==> config.mk <==
export PLATFORM = asap7
export DESIGN_NAME = btn_debounce_rpt
export DESIGN_NICKNAME = d
export VERILOG_FILES = /design/src/rtl/btn_pkg.sv /design/src/rtl/bit_sync.sv /design/src/rtl/btn_debounce_rpt.sv
export SDC_FILE = /design/constraint.sdc
export NUM_CORES = 1
export LEC_CHECK = 0
export BUFFER_PORTS_ARGS = -buffer_cell BUFx2_ASAP7_75t_R
export CAP_MARGIN = 5
export CORE_MARGIN = 1.5
export CORE_UTILIZATION = 55
export CORNER = TC
export CTS_CLUSTER_DIAMETER = 50
export DETAILED_ROUTE_END_ITERATION = 6
export PLACE_DENSITY = 0.74
export SKIP_LAST_GASP = 1
export SYNTH_ARGS = -nofsm -noshare
export SYNTH_HDL_FRONTEND = slang
export SYNTH_SLANG_ARGS = --single-unit
==> constraint.sdc <==
# times in ps, capacitances in fF
create_clock -name clk -period 670 [get_ports clk]
set_input_delay 67 -clock clk [delete_from_list [all_inputs] [get_ports clk]]
set_output_delay 67 -clock clk [all_outputs]
set_load 5 [all_outputs]
==> src/rtl/btn_pkg.sv <==
// Shared types and default 25 MHz timing for the push-button conditioners.
package btn_pkg;

    typedef enum logic [2:0] {
        IDLE,
        WAIT_HI,
        HELD,
        REPEAT,
        WAIT_LO
    } state_t;

    localparam int DEF_SYNC_STAGES = 2;
    localparam int DEF_DB_CYCLES   = 500000;
    localparam int DEF_RPT_DELAY   = 12500000;
    localparam int DEF_RPT_PERIOD  = 2500000;

    function automatic int max3(input int a, input int b, input int c);
        int m;
        m = (a > b) ? a : b;
        return (m > c) ? m : c;
    endfunction

endpackage

==> src/rtl/bit_sync.sv <==
// Multi-flop synchroniser for one asynchronous input; chain clears to 0 on reset.
module bit_sync #(
    parameter int STAGES = 2
) (
    input  logic clk,
    input  logic reset,
    input  logic d,
    output logic q
);

    logic [STAGES-1:0] chain;

    always_ff @(posedge clk) begin
        if (!reset) begin
            chain <= '0;
        end else begin
            chain <= {chain[STAGES-2:0], d};
        end
    end

    assign q = chain[STAGES-1];

endmodule

==> src/rtl/btn_debounce_rpt.sv <==
// Push-button conditioner: synchronise, debounce, press strobe and optional
// auto-repeat strobes while held. All outputs come straight from flops.
module btn_debounce_rpt
    import btn_pkg::*;
#(
    parameter int SYNC_STAGES = DEF_SYNC_STAGES,
    parameter int DB_CYCLES   = DEF_DB_CYCLES,
    parameter int RPT_EN      = 1,
    parameter int RPT_DELAY   = DEF_RPT_DELAY,
    parameter int RPT_PERIOD  = DEF_RPT_PERIOD
) (
    input  logic clk,
    input  logic reset,
    input  logic raw,
    output logic q,
    output logic db_clk,
    output logic rpt
);

    localparam int TMAX = max3(DB_CYCLES, RPT_DELAY, RPT_PERIOD);
    localparam int TW   = (TMAX > 1) ? $clog2(TMAX) : 1;

    localparam logic [TW-1:0] DB_LAST  = TW'(DB_CYCLES - 1);
    localparam logic [TW-1:0] DLY_LAST = TW'(RPT_DELAY - 1);
    localparam logic [TW-1:0] PER_LAST = TW'(RPT_PERIOD - 1);

    logic          s;
    state_t        state, state_nxt;
    logic [TW-1:0] timer, timer_nxt;
    logic          q_nxt, db_nxt, rpt_nxt;

    bit_sync #(
        .STAGES (SYNC_STAGES)
    ) u_sync (
        .clk   (clk),
        .reset (reset),
        .d     (raw),
        .q     (s)
    );

    always_comb begin
        state_nxt = state;
        // Saturate rather than wrap so a held button with repeat disabled stays quiet.
        timer_nxt = (&timer) ? timer : timer + TW'(1);
        q_nxt     = q;
        db_nxt    = 1'b0;
        rpt_nxt   = rpt;

        case (state)
            IDLE: begin
                q_nxt     = 1'b0;
                rpt_nxt   = 1'b0;
                timer_nxt = '0;
                if (s) begin
                    state_nxt = WAIT_HI;
                end
            end
            WAIT_HI: begin
                // A drop of s wins over a coincident debounce expiry.
                if (!s) begin
                    state_nxt = IDLE;
                    timer_nxt = '0;
                end else if (timer == DB_LAST) begin
                    state_nxt = HELD;
                    timer_nxt = '0;
                    q_nxt     = 1'b1;
                    db_nxt    = 1'b1;
                end
            end
            HELD: begin
                if (!s) begin
                    state_nxt = WAIT_LO;
                    timer_nxt = '0;
                end else if (RPT_EN != 0 && timer == DLY_LAST) begin
                    state_nxt = REPEAT;
                    timer_nxt = '0;
                    db_nxt    = 1'b1;
                    rpt_nxt   = 1'b1;
                end
            end
            REPEAT: begin
                if (!s) begin
                    state_nxt = WAIT_LO;
                    timer_nxt = '0;
                    rpt_nxt   = 1'b0;
                end else if (timer == PER_LAST) begin
                    timer_nxt = '0;
                    db_nxt    = 1'b1;
                end
            end
            WAIT_LO: begin
                // Bounce on release goes back to HELD silently and restarts the repeat delay.
                if (s) begin
                    state_nxt = HELD;
                    timer_nxt = '0;
                end else if (timer == DB_LAST) begin
                    state_nxt = IDLE;
                    timer_nxt = '0;
                    q_nxt     = 1'b0;
                end
            end
            default: begin
                state_nxt = IDLE;
                timer_nxt = '0;
                q_nxt     = 1'b0;
                rpt_nxt   = 1'b0;
            end
        endcase
    end

    always_ff @(posedge clk) begin
        if (!reset) begin
            state  <= IDLE;
            timer  <= '0;
            q      <= 1'b0;
            db_clk <= 1'b0;
            rpt    <= 1'b0;
        end else begin
            state  <= state_nxt;
            timer  <= timer_nxt;
            q      <= q_nxt;
            db_clk <= db_nxt;
            rpt    <= rpt_nxt;
        end
    end

endmodule

# Yosys cells after proc, flatten, opt, wreduce, memory -nomap -nowiden
# Index checks and enable logic that the tools add are counted.
[totals] latchBits=0 register_bits=32 rom_bits=0 word_cells=68 ram_bits=0 out_inout_bits=3 memories=0
[classes] n_shift=0 mux=34 reduce_logical=7 eq_ne=18 n_div=0 multipliers=0 order_cmp=0 bitwise_logic=2 addsub=1
[op_table] operator="$mux W24" count=8
[op_table] operator="$pmux W24 S4" count=1
[op_table] operator="$add A24 B1 Y24 const B" count=1
[op_table] operator="$eq A24 B19 Y1 const B" count=1
[op_table] operator="$eq A24 B22 Y1 const B" count=1
[op_table] operator="$eq A24 B24 Y1 const B" count=1
[op_table] operator="$mux W3" count=8
[op_table] operator="$reduce_and A24 Y1" count=1
[op_table] operator="$pmux W3 S5" count=1
[op_table] operator="$mux W1" count=13
[op_table] operator="$ne A2 B2 Y1 const B" count=5
[op_table] operator="$reduce_and A5 Y1" count=2
[op_table] operator="$pmux W1 S3" count=3
[op_table] operator="$eq A3 B2 Y1 const B" count=2
[op_table] operator="$ne A2 B1 Y1 const B" count=3
[op_table] operator="$ne A3 B3 Y1 const B" count=2
[op_table] operator="$reduce_and A4 Y1" count=1
[op_table] operator="$reduce_or A2 Y1" count=2
[op_table] operator="$eq A3 B1 Y1 const B" count=1
[op_table] operator="$eq A3 B3 Y1 const B" count=1
[op_table] operator="$logic_not A3 Y1" count=1
[op_table] operator="$ne A3 B2 Y1 const B" count=1
[op_table] operator="$not A1 Y1" count=2

# Depth between registers and ports, before layout
# Gate-level depths: netlist (run 1).
[logic_depth] word_depth=5 depth_mapped=9 mapped_depth_nobuf=7

# Hierarchy
# Synthesis (run 1) repeated with hierarchy kept, for this count alone.
[unflattened] cells_unflattened=221 area_unflattened_um2=28.256
[by_module_without_submodules] mod="btn_debounce_rpt" seq_area_each_um2=8.748 instances=1 area_each_um2=27.279 cells_each=215
[by_module_without_submodules] mod="bit_sync" seq_area_each_um2=0.583 instances=1 area_each_um2=0.977 cells_each=6

# Worst setup path after synthesis (run 1)
# No wires, ideal clock.
[synth_path] kind="reg-to-reg" startpoint="register timer[0]" endpoint="register timer[10]" period_less_slack_ps=346.6 stages_incl_launch_ff=9 setup_time_ps=5.0 path_slack_ps=323.4 arrival_ps=341.5 n_path_buf=2 path_cell_list="DFFHQNx1 OR5x1 OR5x1 OR4x1 BUFx3 OA21x2 OA31x2 BUFx6f AND2x4"
[synth_via] elab_chain_cells=5 word_cells_on_any_way=14 cone_classes="add/sub: 1; eq/ne: 3; mux: 9; reduce/logical: 1"
[synth_rtl] item="start: declaration" line_no="btn_debounce_rpt.sv:29" text="logic [TW-1:0] timer, timer_nxt;"
[synth_rtl] item="start signal: assignment" line_no="btn_debounce_rpt.sv:120" text="timer <= timer_nxt;"
[synth_rtl] item="$add A24 B1 Y24 or $reduce_and A24 Y1 (tied branches)" line_no="btn_debounce_rpt.sv:44" text="timer_nxt = (&timer) ? timer : timer + TW'(1);"
[synth_rtl] item="$mux W24" line_no="btn_debounce_rpt.sv:44"
[synth_rtl] item="$mux W24 (on tied branches) (2 in a row)"
[synth_rtl] item="$pmux W24 S4 (*)" line_no="btn_debounce_rpt.sv:49" text="case (state)"
# Mark *: on every way between the ends. The rest lies on a longest branch, timed or not.
# A chain may end at the register's enable or synchronous reset.

# Final worst setup path (run 1)
[layout_path] startpoint="register timer[0]" endpoint="register timer[14]"
# Same word-level chain as after synthesis.

==> results of run 1 <==
## layout by cell type, fill, tap and decap left out, drive strengths merged
cell type / instances
AND2: 17
AND3: 11
AND4: 3
AND5: 1
AO21: 3
AO32: 2
AOI21: 1
AOI211: 1
BUF: 13
DFFHQN: 32
INV: 19
NAND2: 7
NAND3: 1
NOR2: 9
NOR3: 1
OA21: 14
OA211: 3
OA31: 1
OAI21: 9
OR2: 3
OR3: 11
OR4: 13
OR5: 6
XNOR2: 5
XOR2: 8
## kinds of logic after synthesis
| kind of cell | after synthesis | share of synthesized area |
|---|---|---|
| compound gates | 34 | 0.152 |
| buf+inv | 28 | 0.0647 |
| xor+xnor | 13 | 0.0827 |
| flops | 32 | 0.370 |
| simple gates | 83 | 0.331 |
## where the power goes
group	leakage (nW)	internal, mW	switching, mW
logic	17.7	0.000668	0.000699
clock network	0.614	0.0132	0.0179
registers	7.01	0.0563	0.000324
total	25.3	0.0701	0.0189
## layout make-up
cell class              count  area, sq um  share of cell area
clock buffers               8        0.627              0.0234
inverters                  19        0.831              0.0310
multi-input cells         130         14.3               0.532
flip-flops and latches     32         9.33               0.348
well taps                  48         1.40              0.0522
repair buffers              5        0.365              0.0136
## flip-flops by register name, summed over array words and instances (netlist names)
signal,cells
u_sync.chain,2
state,3
timer,24
db_clk,1
rpt,1
q,1
## per-layer routing
metal	vias to the layer above	wire [um]	part of all wire	GRT usage
M7	-	0	0	0
M6	0	0	0	0
M5	0	5	0.013	0.0151
M4	8	24	0.064	0.0262
M3	44	176	0.47	0.0955
M2	852	166	0.45	0.118
M1	667	-	-	-
## worst max-delay path by stage
stage          startpoint         to  slack [ps]  cells past startpoint
2_1_floorplan    timer[0]  timer[10]         323                      8
3_3_place_gp     timer[0]   timer[2]         291                      6
3_5_place_dp     timer[0]  timer[19]         284                      6
4_1_cts          timer[0]  timer[14]         278                      6
5_1_grt          timer[0]  timer[14]         268                      6
6_report         timer[0]  timer[14]         277                      6
## critical path: stages, from the launching register on
cell,delay [ps]
DFFHQNx1,74
OR5x1,63
OR5x1,59
OR4x1,62
OA21x2,30
OA31x2,59
AND2x4,39
## cells in the mapped netlist
cell | number | area (sq um)
BUFx6f | 1 | 0.146
AND2x2 | 9 | 0.787
AND3x1 | 9 | 0.787
BUFx4f | 1 | 0.117
OR5x1 | 6 | 0.700
OA21x2 | 14 | 1.43
XOR2x2 | 8 | 1.28
OR4x1 | 13 | 1.33
OR2x2 | 3 | 0.262
AOI21x1 | 1 | 0.117
NAND2x1 | 7 | 0.612
NOR3x1 | 1 | 0.160
OA211x2 | 3 | 0.350
OAI21x1 | 9 | 1.05
AND2x4 | 8 | 1.17
AOI211x1 | 1 | 0.175
AND3x2 | 2 | 0.204
AND4x1 | 3 | 0.306
NAND3x1 | 1 | 0.160
NOR2x1 | 9 | 0.787
AO32x1 | 2 | 0.233
AO21x1 | 3 | 0.262
BUFx3 | 2 | 0.175
XNOR2x2 | 5 | 0.802
DFFHQNx1 | 32 | 9.33
OR3x1 | 11 | 0.962
INVx1 | 19 | 0.831
OA31x2 | 1 | 0.219
BUFx2 | 5 | 0.365
AND5x1 | 1 | 0.117
## through the flow
| stage | std cells | hold slack [ps] | instance area [sq um] |
|---|---|---|---|
| floorplan | 190 | 60.3 | 25.2 |
| global placement | 234 | 61.0 | 26.2 |
| detailed placement | 234 | 62.0 | 26.2 |
| CTS | 242 | 29.1 | 26.8 |
| global route | 242 | 25.5 | 26.8 |
| finish | 242 | 30.7 | 26.8 |
==> impl_results.md, run 1 <==
* Register-to-Register Setup Slack at around 280 ps
* Die extent in x at around 9.8 um
* Least-Margin Pin Slew at between 100 and 150 ps
* H-tree depth at 2
* Die Y at 9.77 um
* Total chip power at 0.0890 mW
* Top Ports at 6
* Share of cells above drive strength 1 at 0.340
* # clock sinks at 32
* Library cells used by synthesis at 30
* DP Wirelength at 268 um
* Port buffer count at 5
* CTS clk-pin slew, worst paths at 29 ps
* Pin count of the biggest net entering global routing at 25
* FMAX at 2.55 GHz
* Critical Path Fanout Max at 24
* Fin crit period at between 300 and 400 ps
* Fillcell total at 233
* Syn nets at a little under 200
* Required time worst endpoint at 717 ps
* Total congestion overflow at 0
* Pwr per Cell Area at about 3300 nW/um^2
* # rows at 24
* # Max-Cap Violations at 0
* CP endpoint kind: flip-flop
* Status: complete, no violations
* Worst r2r path cells at 6
* Area of the die at ~95 sq um
* Final WL at 373 um
* Post-Route Skew at 4.64 ps
* Initial Utilization at 0.577
* Hold WC Path Type: in -> reg
* CP startpoint kind: flip-flop
* Post-synthesis sequential area ratio at 0.370
* Final Hold Vio Count at 0
* Post-place setup slack at 284 ps
* Avg Synthesized Cell Area at 0.133 sq um
* Vias at about 1.6k
* Yosys warning count at 1
* R2R Path End: timer[14]
* CTS tree: done
* Initial DRC Count at 50
* Pre-Repair DR Iteration Count at 2
* Number of cells on the worst hold path at 2
* Final worst path period share at 0.586
* Area Overhead vs Synth at 6.30%
* Post-DRT Antenna Nets at 0
* Routed len/inst at 1.54 um
* Global-route wire length before repair at 664 um
* Gate Count Post-Synth at 190
* Resized Gates After CTS at 0
* Peak supply drop at 0.724 mV
* RR Startpoint: timer[0]
* Worst-skew pair later-pin latency at 51 ps
* Vias in the first global route at 1,545
* Crit path kind: reg -> reg
* Layout Nets at 196
* CP arrival at between 400 and 500 ps
* Total CTS buffers at 5
* Unrepaired setup endpoints after global routing: no
* Seq cells post-synth at 32
* Drt drc at 0
* Slew HR at 0.663
* Final worst setup slack at between 200 and 300 ps
* Slew Viols, Final at 0
* Core Region at 43.7 sq um
* RD Place Congestion at 0.507
* Static leakage at 25.3 nW
* Setup tns final at 0 ps
* Setup violators final at 0
* Max clock buf depth at 2
* Hold path startpoint: raw
* Final core occ at 0.613
* Overall routing resource usage at 0.0522
* # hold bufs at CTS at 0
* Hold path endpoint: u_sync.chain[0]
* Ant diodes at 0
* CTS Root Cell: BUFx2
* Vias/cell at 6.49
* Mapped Area at ~25 sq um
* Setup bufs post-CTS at 0
Power figures use the tool's default switching activity.
==> run 2, diff against run 1 <==
--- a/config.mk
+++ b/config.mk
@@ -12,7 +12,7 @@
 export CORNER = TC
 export CTS_CLUSTER_DIAMETER = 50
 export DETAILED_ROUTE_END_ITERATION = 6
-export PLACE_DENSITY = 0.74
+export PLACE_DENSITY = 0.77
 export SKIP_LAST_GASP = 1
 export SYNTH_ARGS = -nofsm -noshare
 export SYNTH_HDL_FRONTEND = slang
==> constraint.sdc (replaced) <==
# times in ps, capacitances in fF
create_clock -name clk -period 320 [get_ports clk]
set_input_delay 32 -clock clk [delete_from_list [all_inputs] [get_ports clk]]
set_output_delay 32 -clock clk [all_outputs]
set_load 5 [all_outputs]
==> impl_results.md, run 2 (synthesis results as in run 1) <==
* Slew Viols, Final at 0 (unchanged)
* WL M4 at 27 um (was 24 um)
* Post-route cell area at 29.8 sq um (was 26.8 sq um)
* CTS Root Cell: BUFx2 (unchanged)
* Fillcell total at 243 (was 233)
* # clock sinks at 32 (unchanged)
* Post-DRT Antenna Nets at 0 (unchanged)
* # rows at 24 (unchanged)
* Max clock buf depth at 2 (unchanged)
* Ant diodes at 0 (unchanged)
* CTS clk-pin slew, worst paths at 32 ps (was 29 ps)
* Top delay family on crit path: simple AND/OR/NAND/NOR gates (unchanged)
* Worst-skew pair later-pin latency at 51 ps (about the same)
* Layout Nets at 224 (was 196)
* Unrepaired setup endpoints after global routing: yes (was no)
* CP max stage cell: DFFHQNx1 (unchanged)
* Setup violators final at 0 (unchanged)
* M2 WL at 163 um (was 166 um)
* Area of the die at 95.5 sq um (unchanged)
* Setup tns final at 0 ps (unchanged)
* Share of cells above drive strength 1 at 0.432 (was 0.340)
* Routed len/inst at 1.62 um (was 1.54 um)
* Slew HR at 0.766 (was 0.663)
* Vias at 1,757 (was 1,571)
* Die Y at 9.77 um (unchanged)
* Max reg flops at 24 (unchanged)
* CTS tree: done (unchanged)
* DP Wirelength at 333 um (was 268 um)
* Post-Route Skew at 5.78 ps (was 4.64 ps)
* Initial DRC Count at 21 (was 50)
* Total chip power at 0.195 mW (was 0.0890 mW)
* Required time worst endpoint at 371 ps (was 717 ps)
* # Max-Cap Violations at 0 (unchanged)
* Biggest register: timer (unchanged)
* Fin crit period at 318 ps (was 393 ps)
* Global-route wire length before repair at 719 um (was 664 um)
* Total CTS buffers at 5 (unchanged)
* Least-Margin Pin Slew at 75.0 ps (was 108 ps)
* Hold WC Path Type: in -> reg (unchanged)
* Worst Hold Margin at 5.84 ps (was 30.7 ps)
* H-tree depth at 2 (unchanged)
* Comb pwr share at 0.018 (was 0.016)
* Core Region at 43.7 sq um (unchanged)
* Port buffer count at 5 (unchanged)
* Pint at 0.153 mW (was 0.0701 mW)
* CP Buf/Inv Count at 1 (was 0)
* Die extent in x at 9.77 um (unchanged)
* Top Ports at 6 (unchanged)
* Reg power frac at 0.608 (was 0.636)
* Vias in the first global route at 1,709 (was 1,545)
* Crit-path max cell delay at 63 ps (was 74 ps)
* Largest regs: timer (24), state (3), u_sync.chain (2) (unchanged)
* Clk pwr share at 0.375 (was 0.349)
* Initial Utilization at 0.577 (unchanged)
* Total congestion overflow at 0 (unchanged)
* Area Overhead vs Synth at 18.0% (was 6.30%)
* Psw at 0.0419 mW (was 0.0189 mW)
* Cells along the critical path: OR5x1 > OR5x1 > OR4x1 > OA21x2 > OA31x2 > BUFx12f > AND2x4 (was OR5x1 > OR5x1 > OR4x1 > OA21x2 > OA31x2 > AND2x4)
* RD Place Congestion at 0.525 (was 0.507)
* Overall routing resource usage at 0.0564 (was 0.0522)
* Final worst setup slack at 1.92 ps (was 277 ps)
* Vias/cell at 6.51 (was 6.49)
* CP endpoint kind: flip-flop (unchanged)
* Peak supply drop at 1.50 mV (was 0.724 mV)
* Pre-Repair DR Iteration Count at 2 (unchanged)
* FMAX at 3.14 GHz (was 2.55 GHz)
* Pwr per Cell Area at 6540 nW/um^2 (was 3320 nW/um^2)
* Post-place setup slack at 5.90 ps (was 284 ps)
* Placed cell area at 28.5 sq um (was 26.2 sq um)
* Switch share at 0.215 (was 0.212)
* Status: complete, no violations (unchanged)
* Drt drc at 0 (unchanged)
* CP startpoint kind: flip-flop (unchanged)
* Final Hold Vio Count at 0 (unchanged)
* Most common library cell in the layout ignoring fill and taps: DFFHQNx1 (unchanged)
* Final WL at 437 um (was 373 um)
* Pin count of the biggest net entering global routing at 25 (unchanged)
* Routed M3 length at 238 um (was 176 um)
* Crit path kind: reg -> reg (unchanged)
* CP arrival at 369 ps (was 439 ps)
* Static leakage at 32.1 nW (was 25.3 nW)
* Critical Path Fanout Max at 24 (unchanged)
* Most used cell, CP: OR5x1 (unchanged)
* Final worst path period share at 0.994 (was 0.586)
* Most frequent cells in the layout: DFFHQNx1, BUFx3, INVx1 (was DFFHQNx1, INVx1, OA21x2)
run 2: cell count changes in the layout (fill, tap and decap cells not counted):
| cell | delta |
|---|---|
| OR4x2 | +1 |
| AND5x1 | -1 |
| BUFx3 | +25 |
| BUFx10 | +1 |
| AND5x2 | +1 |
| BUFx12f | +1 |
| INVx3 | +1 |
| BUFx4f | -1 |
| OR4x1 | -1 |
| BUFx6f | +1 |
run 2: final timing paths:
check | startpoint | to | slack (ps) | cells past startpoint
max | timer[0] | timer[20] | 2 | 7
min | reset | state[1] | 6 | 2
max reg2reg | timer[0] | timer[20] | 2 | 7
min reg2reg | u_sync.chain[0] | u_sync.chain[1] | 61 | 2
run 2: power by group through the flow:
stage,sequential (mW),clock (mW),combinational [mW]
CTS,0.118,0.0736,0.00341
floorplan,0.123,0,0.00225
global placement,0.124,0,0.00307
global route,0.118,0.0771,0.00361
finish,0.118,0.0729,0.00342
detailed placement,0.124,0,0.00320
run 2: worst reg2reg max path, stage by stage (launching register included):
cell and delay [ps]:
DFFHQNx1 63, OR5x1 55, OR5x1 48, OR4x1 46
OA21x2 23, OA31x2 28, BUFx12f 23, AND2x4 33
run 2: final cells by class:
class,instances,area [sq um],share of cell area
Clock buffer,7,0.642,0.0216
Multi-Input combinational cell,130,14.4,0.486
Inverter,19,0.831,0.0279
Tap cell,48,1.40,0.0470
Sequential cell,32,9.33,0.314
Timing Repair Buffer,33,3.03,0.102
Clock inverter,1,0.0729,0.00245
run 2: metal layers:
| layer | track usage | part of all wire | up-vias |
|---|---|---|---|
| M7 | 0 | 0 | - |
| M5 | 0.0151 | 0.016 | 0 |
| M4 | 0.0192 | 0.062 | 12 |
| M3 | 0.126 | 0.54 | 68 |
| M6 | 0 | 0 | 0 |
| M1 | - | - | 723 |
| M2 | 0.111 | 0.37 | 954 |
run 2: timing repair:
item / CTS / global route
setup buffers: 0 / 2
endpoints found under the setup margin: 3 / 15
gates resized for setup: 2 / 1
endpoints found under the hold margin: 1 / 0
hold buffers: 1 / 0
pin swaps: 0 / 2
run 2: stage by stage:
stage          utilization  cells
2_1_floorplan            -    190
3_3_place_gp         0.651    259
3_5_place_dp         0.651    259
4_1_cts              0.672    268
5_1_grt              0.680    270
6_report             0.680    270
==> run 3, diff against run 2 <==
--- a/config.mk
+++ b/config.mk
@@ -5,14 +5,14 @@
 export SDC_FILE = /design/constraint.sdc
 export NUM_CORES = 1
 export LEC_CHECK = 0
-export BUFFER_PORTS_ARGS = -buffer_cell BUFx2_ASAP7_75t_R
 export CAP_MARGIN = 5
-export CORE_MARGIN = 1.5
+export CORE_MARGIN = 1
 export CORE_UTILIZATION = 55
 export CORNER = TC
 export CTS_CLUSTER_DIAMETER = 50
 export DETAILED_ROUTE_END_ITERATION = 6
-export PLACE_DENSITY = 0.77
+export DONT_BUFFER_PORTS = 1
+export PLACE_DENSITY = 0.76
 export SKIP_LAST_GASP = 1
 export SYNTH_ARGS = -nofsm -noshare
 export SYNTH_HDL_FRONTEND = slang
==> impl_results.md, run 3 (synthesis results as in run 1) <==
* Status: complete, but fails checks (was complete, no violations)
* Failing checks: setup timing
* Final worst path period share at 1.01 (was 0.994)
* Total CTS buffers at 5 (unchanged)
* H-tree depth at 2 (unchanged)
* RR Startpoint: timer[2] (was timer[0])
* Cells along the critical path: OR5x1 > OR5x1 > OR4x1 > OA21x2 > OA31x2 > BUFx12f > AND2x4 (unchanged)
* Vias at 1,765 (was 1,757)
* Max clock buf depth at 2 (unchanged)
* CP startpoint kind: flip-flop (unchanged)
* CTS clk-pin slew, worst paths at 30 ps (was 32 ps)
* Area of the die at 76.9 sq um (was 95.5 sq um)
* Fin crit period at 325 ps (was 318 ps)
* Worst Hold Margin at 6.85 ps (was 5.84 ps)
* Die extent in x at 8.77 um (was 9.77 um)
* # rows at 24 (unchanged)
* Pin count of the biggest net entering global routing at 25 (unchanged)
* Static leakage at 32.7 nW (was 32.1 nW)
* Core Region at 43.4 sq um (was 43.7 sq um)
* Worst-skew pair later-pin latency at 51 ps (about the same)
* DP Wirelength at 326 um (was 333 um)
* Final WL at 428 um (was 437 um)
* CP endpoint kind: flip-flop (unchanged)
* Setup violators final at 5 (was 0)
* Ant diodes at 0 (unchanged)
* Sequential Area at 9.33 sq um (unchanged)
* Total congestion overflow at 0 (unchanged)
* Vias in the first global route at 1,671 (was 1,709)
* Final core occ at 0.687 (was 0.680)
* Biggest register: timer (unchanged)
* Crit-path max cell delay at 63 ps (about the same)
* Die Y at 8.77 um (was 9.77 um)
* Least-Margin Pin Slew at 75.8 ps (was 75.0 ps)
* # clock sinks at 32 (unchanged)
* FMAX at 3.08 GHz (was 3.14 GHz)
* Crit path kind: reg -> reg (unchanged)
* # Max-Cap Violations at 0 (unchanged)
* Slew Viols, Final at 0 (unchanged)
* Required time worst endpoint at 369 ps (was 371 ps)
* Global-route wire length before repair at 718 um (was 719 um)
* Multi-input logic area at 14.3 sq um (was 14.4 sq um)
* Placed cell area at 28.5 sq um (about the same)
* Slew HR at 0.763 (was 0.766)
* Final Hold Vio Count at 0 (unchanged)
* CTS Root Cell: BUFx2 (unchanged)
* Peak supply drop at 1.43 mV (was 1.50 mV)
* Routed len/inst at 1.57 um (was 1.62 um)
* Most common library cell in the layout ignoring fill and taps: BUFx3 (was DFFHQNx1)
* CP max stage cell: DFFHQNx1 (unchanged)
* CP arrival at 374 ps (was 369 ps)
* Largest regs: timer (24), state (3), u_sync.chain (2) (unchanged)
* CTS tree: done (unchanged)
* Area Overhead vs Synth at 18.2% (was 18.0%)
* Crit path from: timer[2] (was timer[0])
* Layout Nets at 228 (was 224)
* Worst r2r path cells at 7 (unchanged)
* Overall routing resource usage at 0.0731 (was 0.0564)
* Drt drc at 0 (unchanged)
* Post-Route Skew at 4.52 ps (was 5.78 ps)
* Post-route cell area at 29.8 sq um (about the same)
* Share of cells above drive strength 1 at 0.436 (was 0.432)
* Hold WC Path Type: in -> reg (unchanged)
* Unrepaired setup endpoints after global routing: yes (unchanged)
* Post-DRT Antenna Nets at 0 (unchanged)
* Most frequent cells in the layout: BUFx3, DFFHQNx1, INVx1 (was DFFHQNx1, BUFx3, INVx1)
* Initial Utilization at 0.581 (was 0.577)
* Hold path startpoint: reset (unchanged)
* Final worst setup slack at -4.62 ps (was 1.92 ps)
* Max reg flops at 24 (unchanged)
* Initial DRC Count at 40 (was 21)
* Most used cell, CP: OR5x1 (unchanged)
* Number of cells on the worst hold path at 2 (unchanged)
* Port buffer count at 0 (was 5)
* Fillcell total at 233 (was 243)
* RD Place Congestion at 0.531 (was 0.525)
* Pre-Repair DR Iteration Count at 2 (unchanged)
* Pwr per Cell Area at 6290 nW/um^2 (was 6540 nW/um^2)
* Critical Path Fanout Max at 24 (unchanged)
* Vias/cell at 6.47 (was 6.51)
* Top Ports at 6 (unchanged)
## run 3: cell types whose count changed in the layout (fill, tap and decap cells not counted), sizes merged
cell  previous run  this run
BUF             40        44
INV             20        19
## run 3: what timing repair did
action,CTS,global route
setup buffers,1,3
endpoints found under the setup margin,24,26
pin swaps,1,2
hold endpoints to repair,8,0
hold buffers,3,0
resized for setup,1,1
## run 3: worst max-delay path: cells and delay by family (launching register included)
family	cells	cell delay, ps
buffers and inverters	1	23
AOI/OAI and AO/OA	2	53
and+or+nand+nor	4	176
DFF	1	63
## run 3: worst paths after layout
| check | to | slack (ps) |
|---|---|---|
| worst max register to register | timer[20] | -5 |
| worst max-delay path | timer[20] | -5 |
| worst min-delay path | state[1] | 7 |
| worst min register to register | u_sync.chain[1] | 60 |
## run 3: through the flow
stage | worst slack [ps] | std cells | setup TNS [ps] | total power, mW
after floorplan | -25.4 | 190 | -506 | 0.126
after CTS | -2.27 | 270 | -14.5 | 0.188
after detailed placement | -1.28 | 259 | -2.01 | 0.126
after global placement | 3.85 | 259 | 0 | 0.126
after global routing | -8.46 | 273 | -59.1 | 0.191
final | -4.62 | 273 | -15.7 | 0.187
## run 3: cell type report
type / instances / area share
inverters: 19 / 0.0279
flip-flops and latches: 32 / 0.313
repair buffers: 37 / 0.113
multi-input cells: 130 / 0.479
clock buffers: 7 / 0.0201
well taps: 48 / 0.0470
## run 3: metal layers
metal  track usage  up-vias  share of wire  wire (um)
M1               -      730              -          -
M2           0.153      963           0.39        168
M3           0.155       63           0.52        222
M4          0.0263        9          0.070         30
M5          0.0191        0          0.016          7
M6               0        0              0          0
M7               0        -              0          0
## run 3: report_power, final
| part | switching, mW | total [mW] | leakage (nW) | internal (mW) |
|---|---|---|---|---|
| clock network | 0.0384 | 0.0657 | 0.614 | 0.0273 |
| logic | 0.00177 | 0.00347 | 25.1 | 0.00167 |
| registers | 0.000424 | 0.118 | 7.01 | 0.118 |
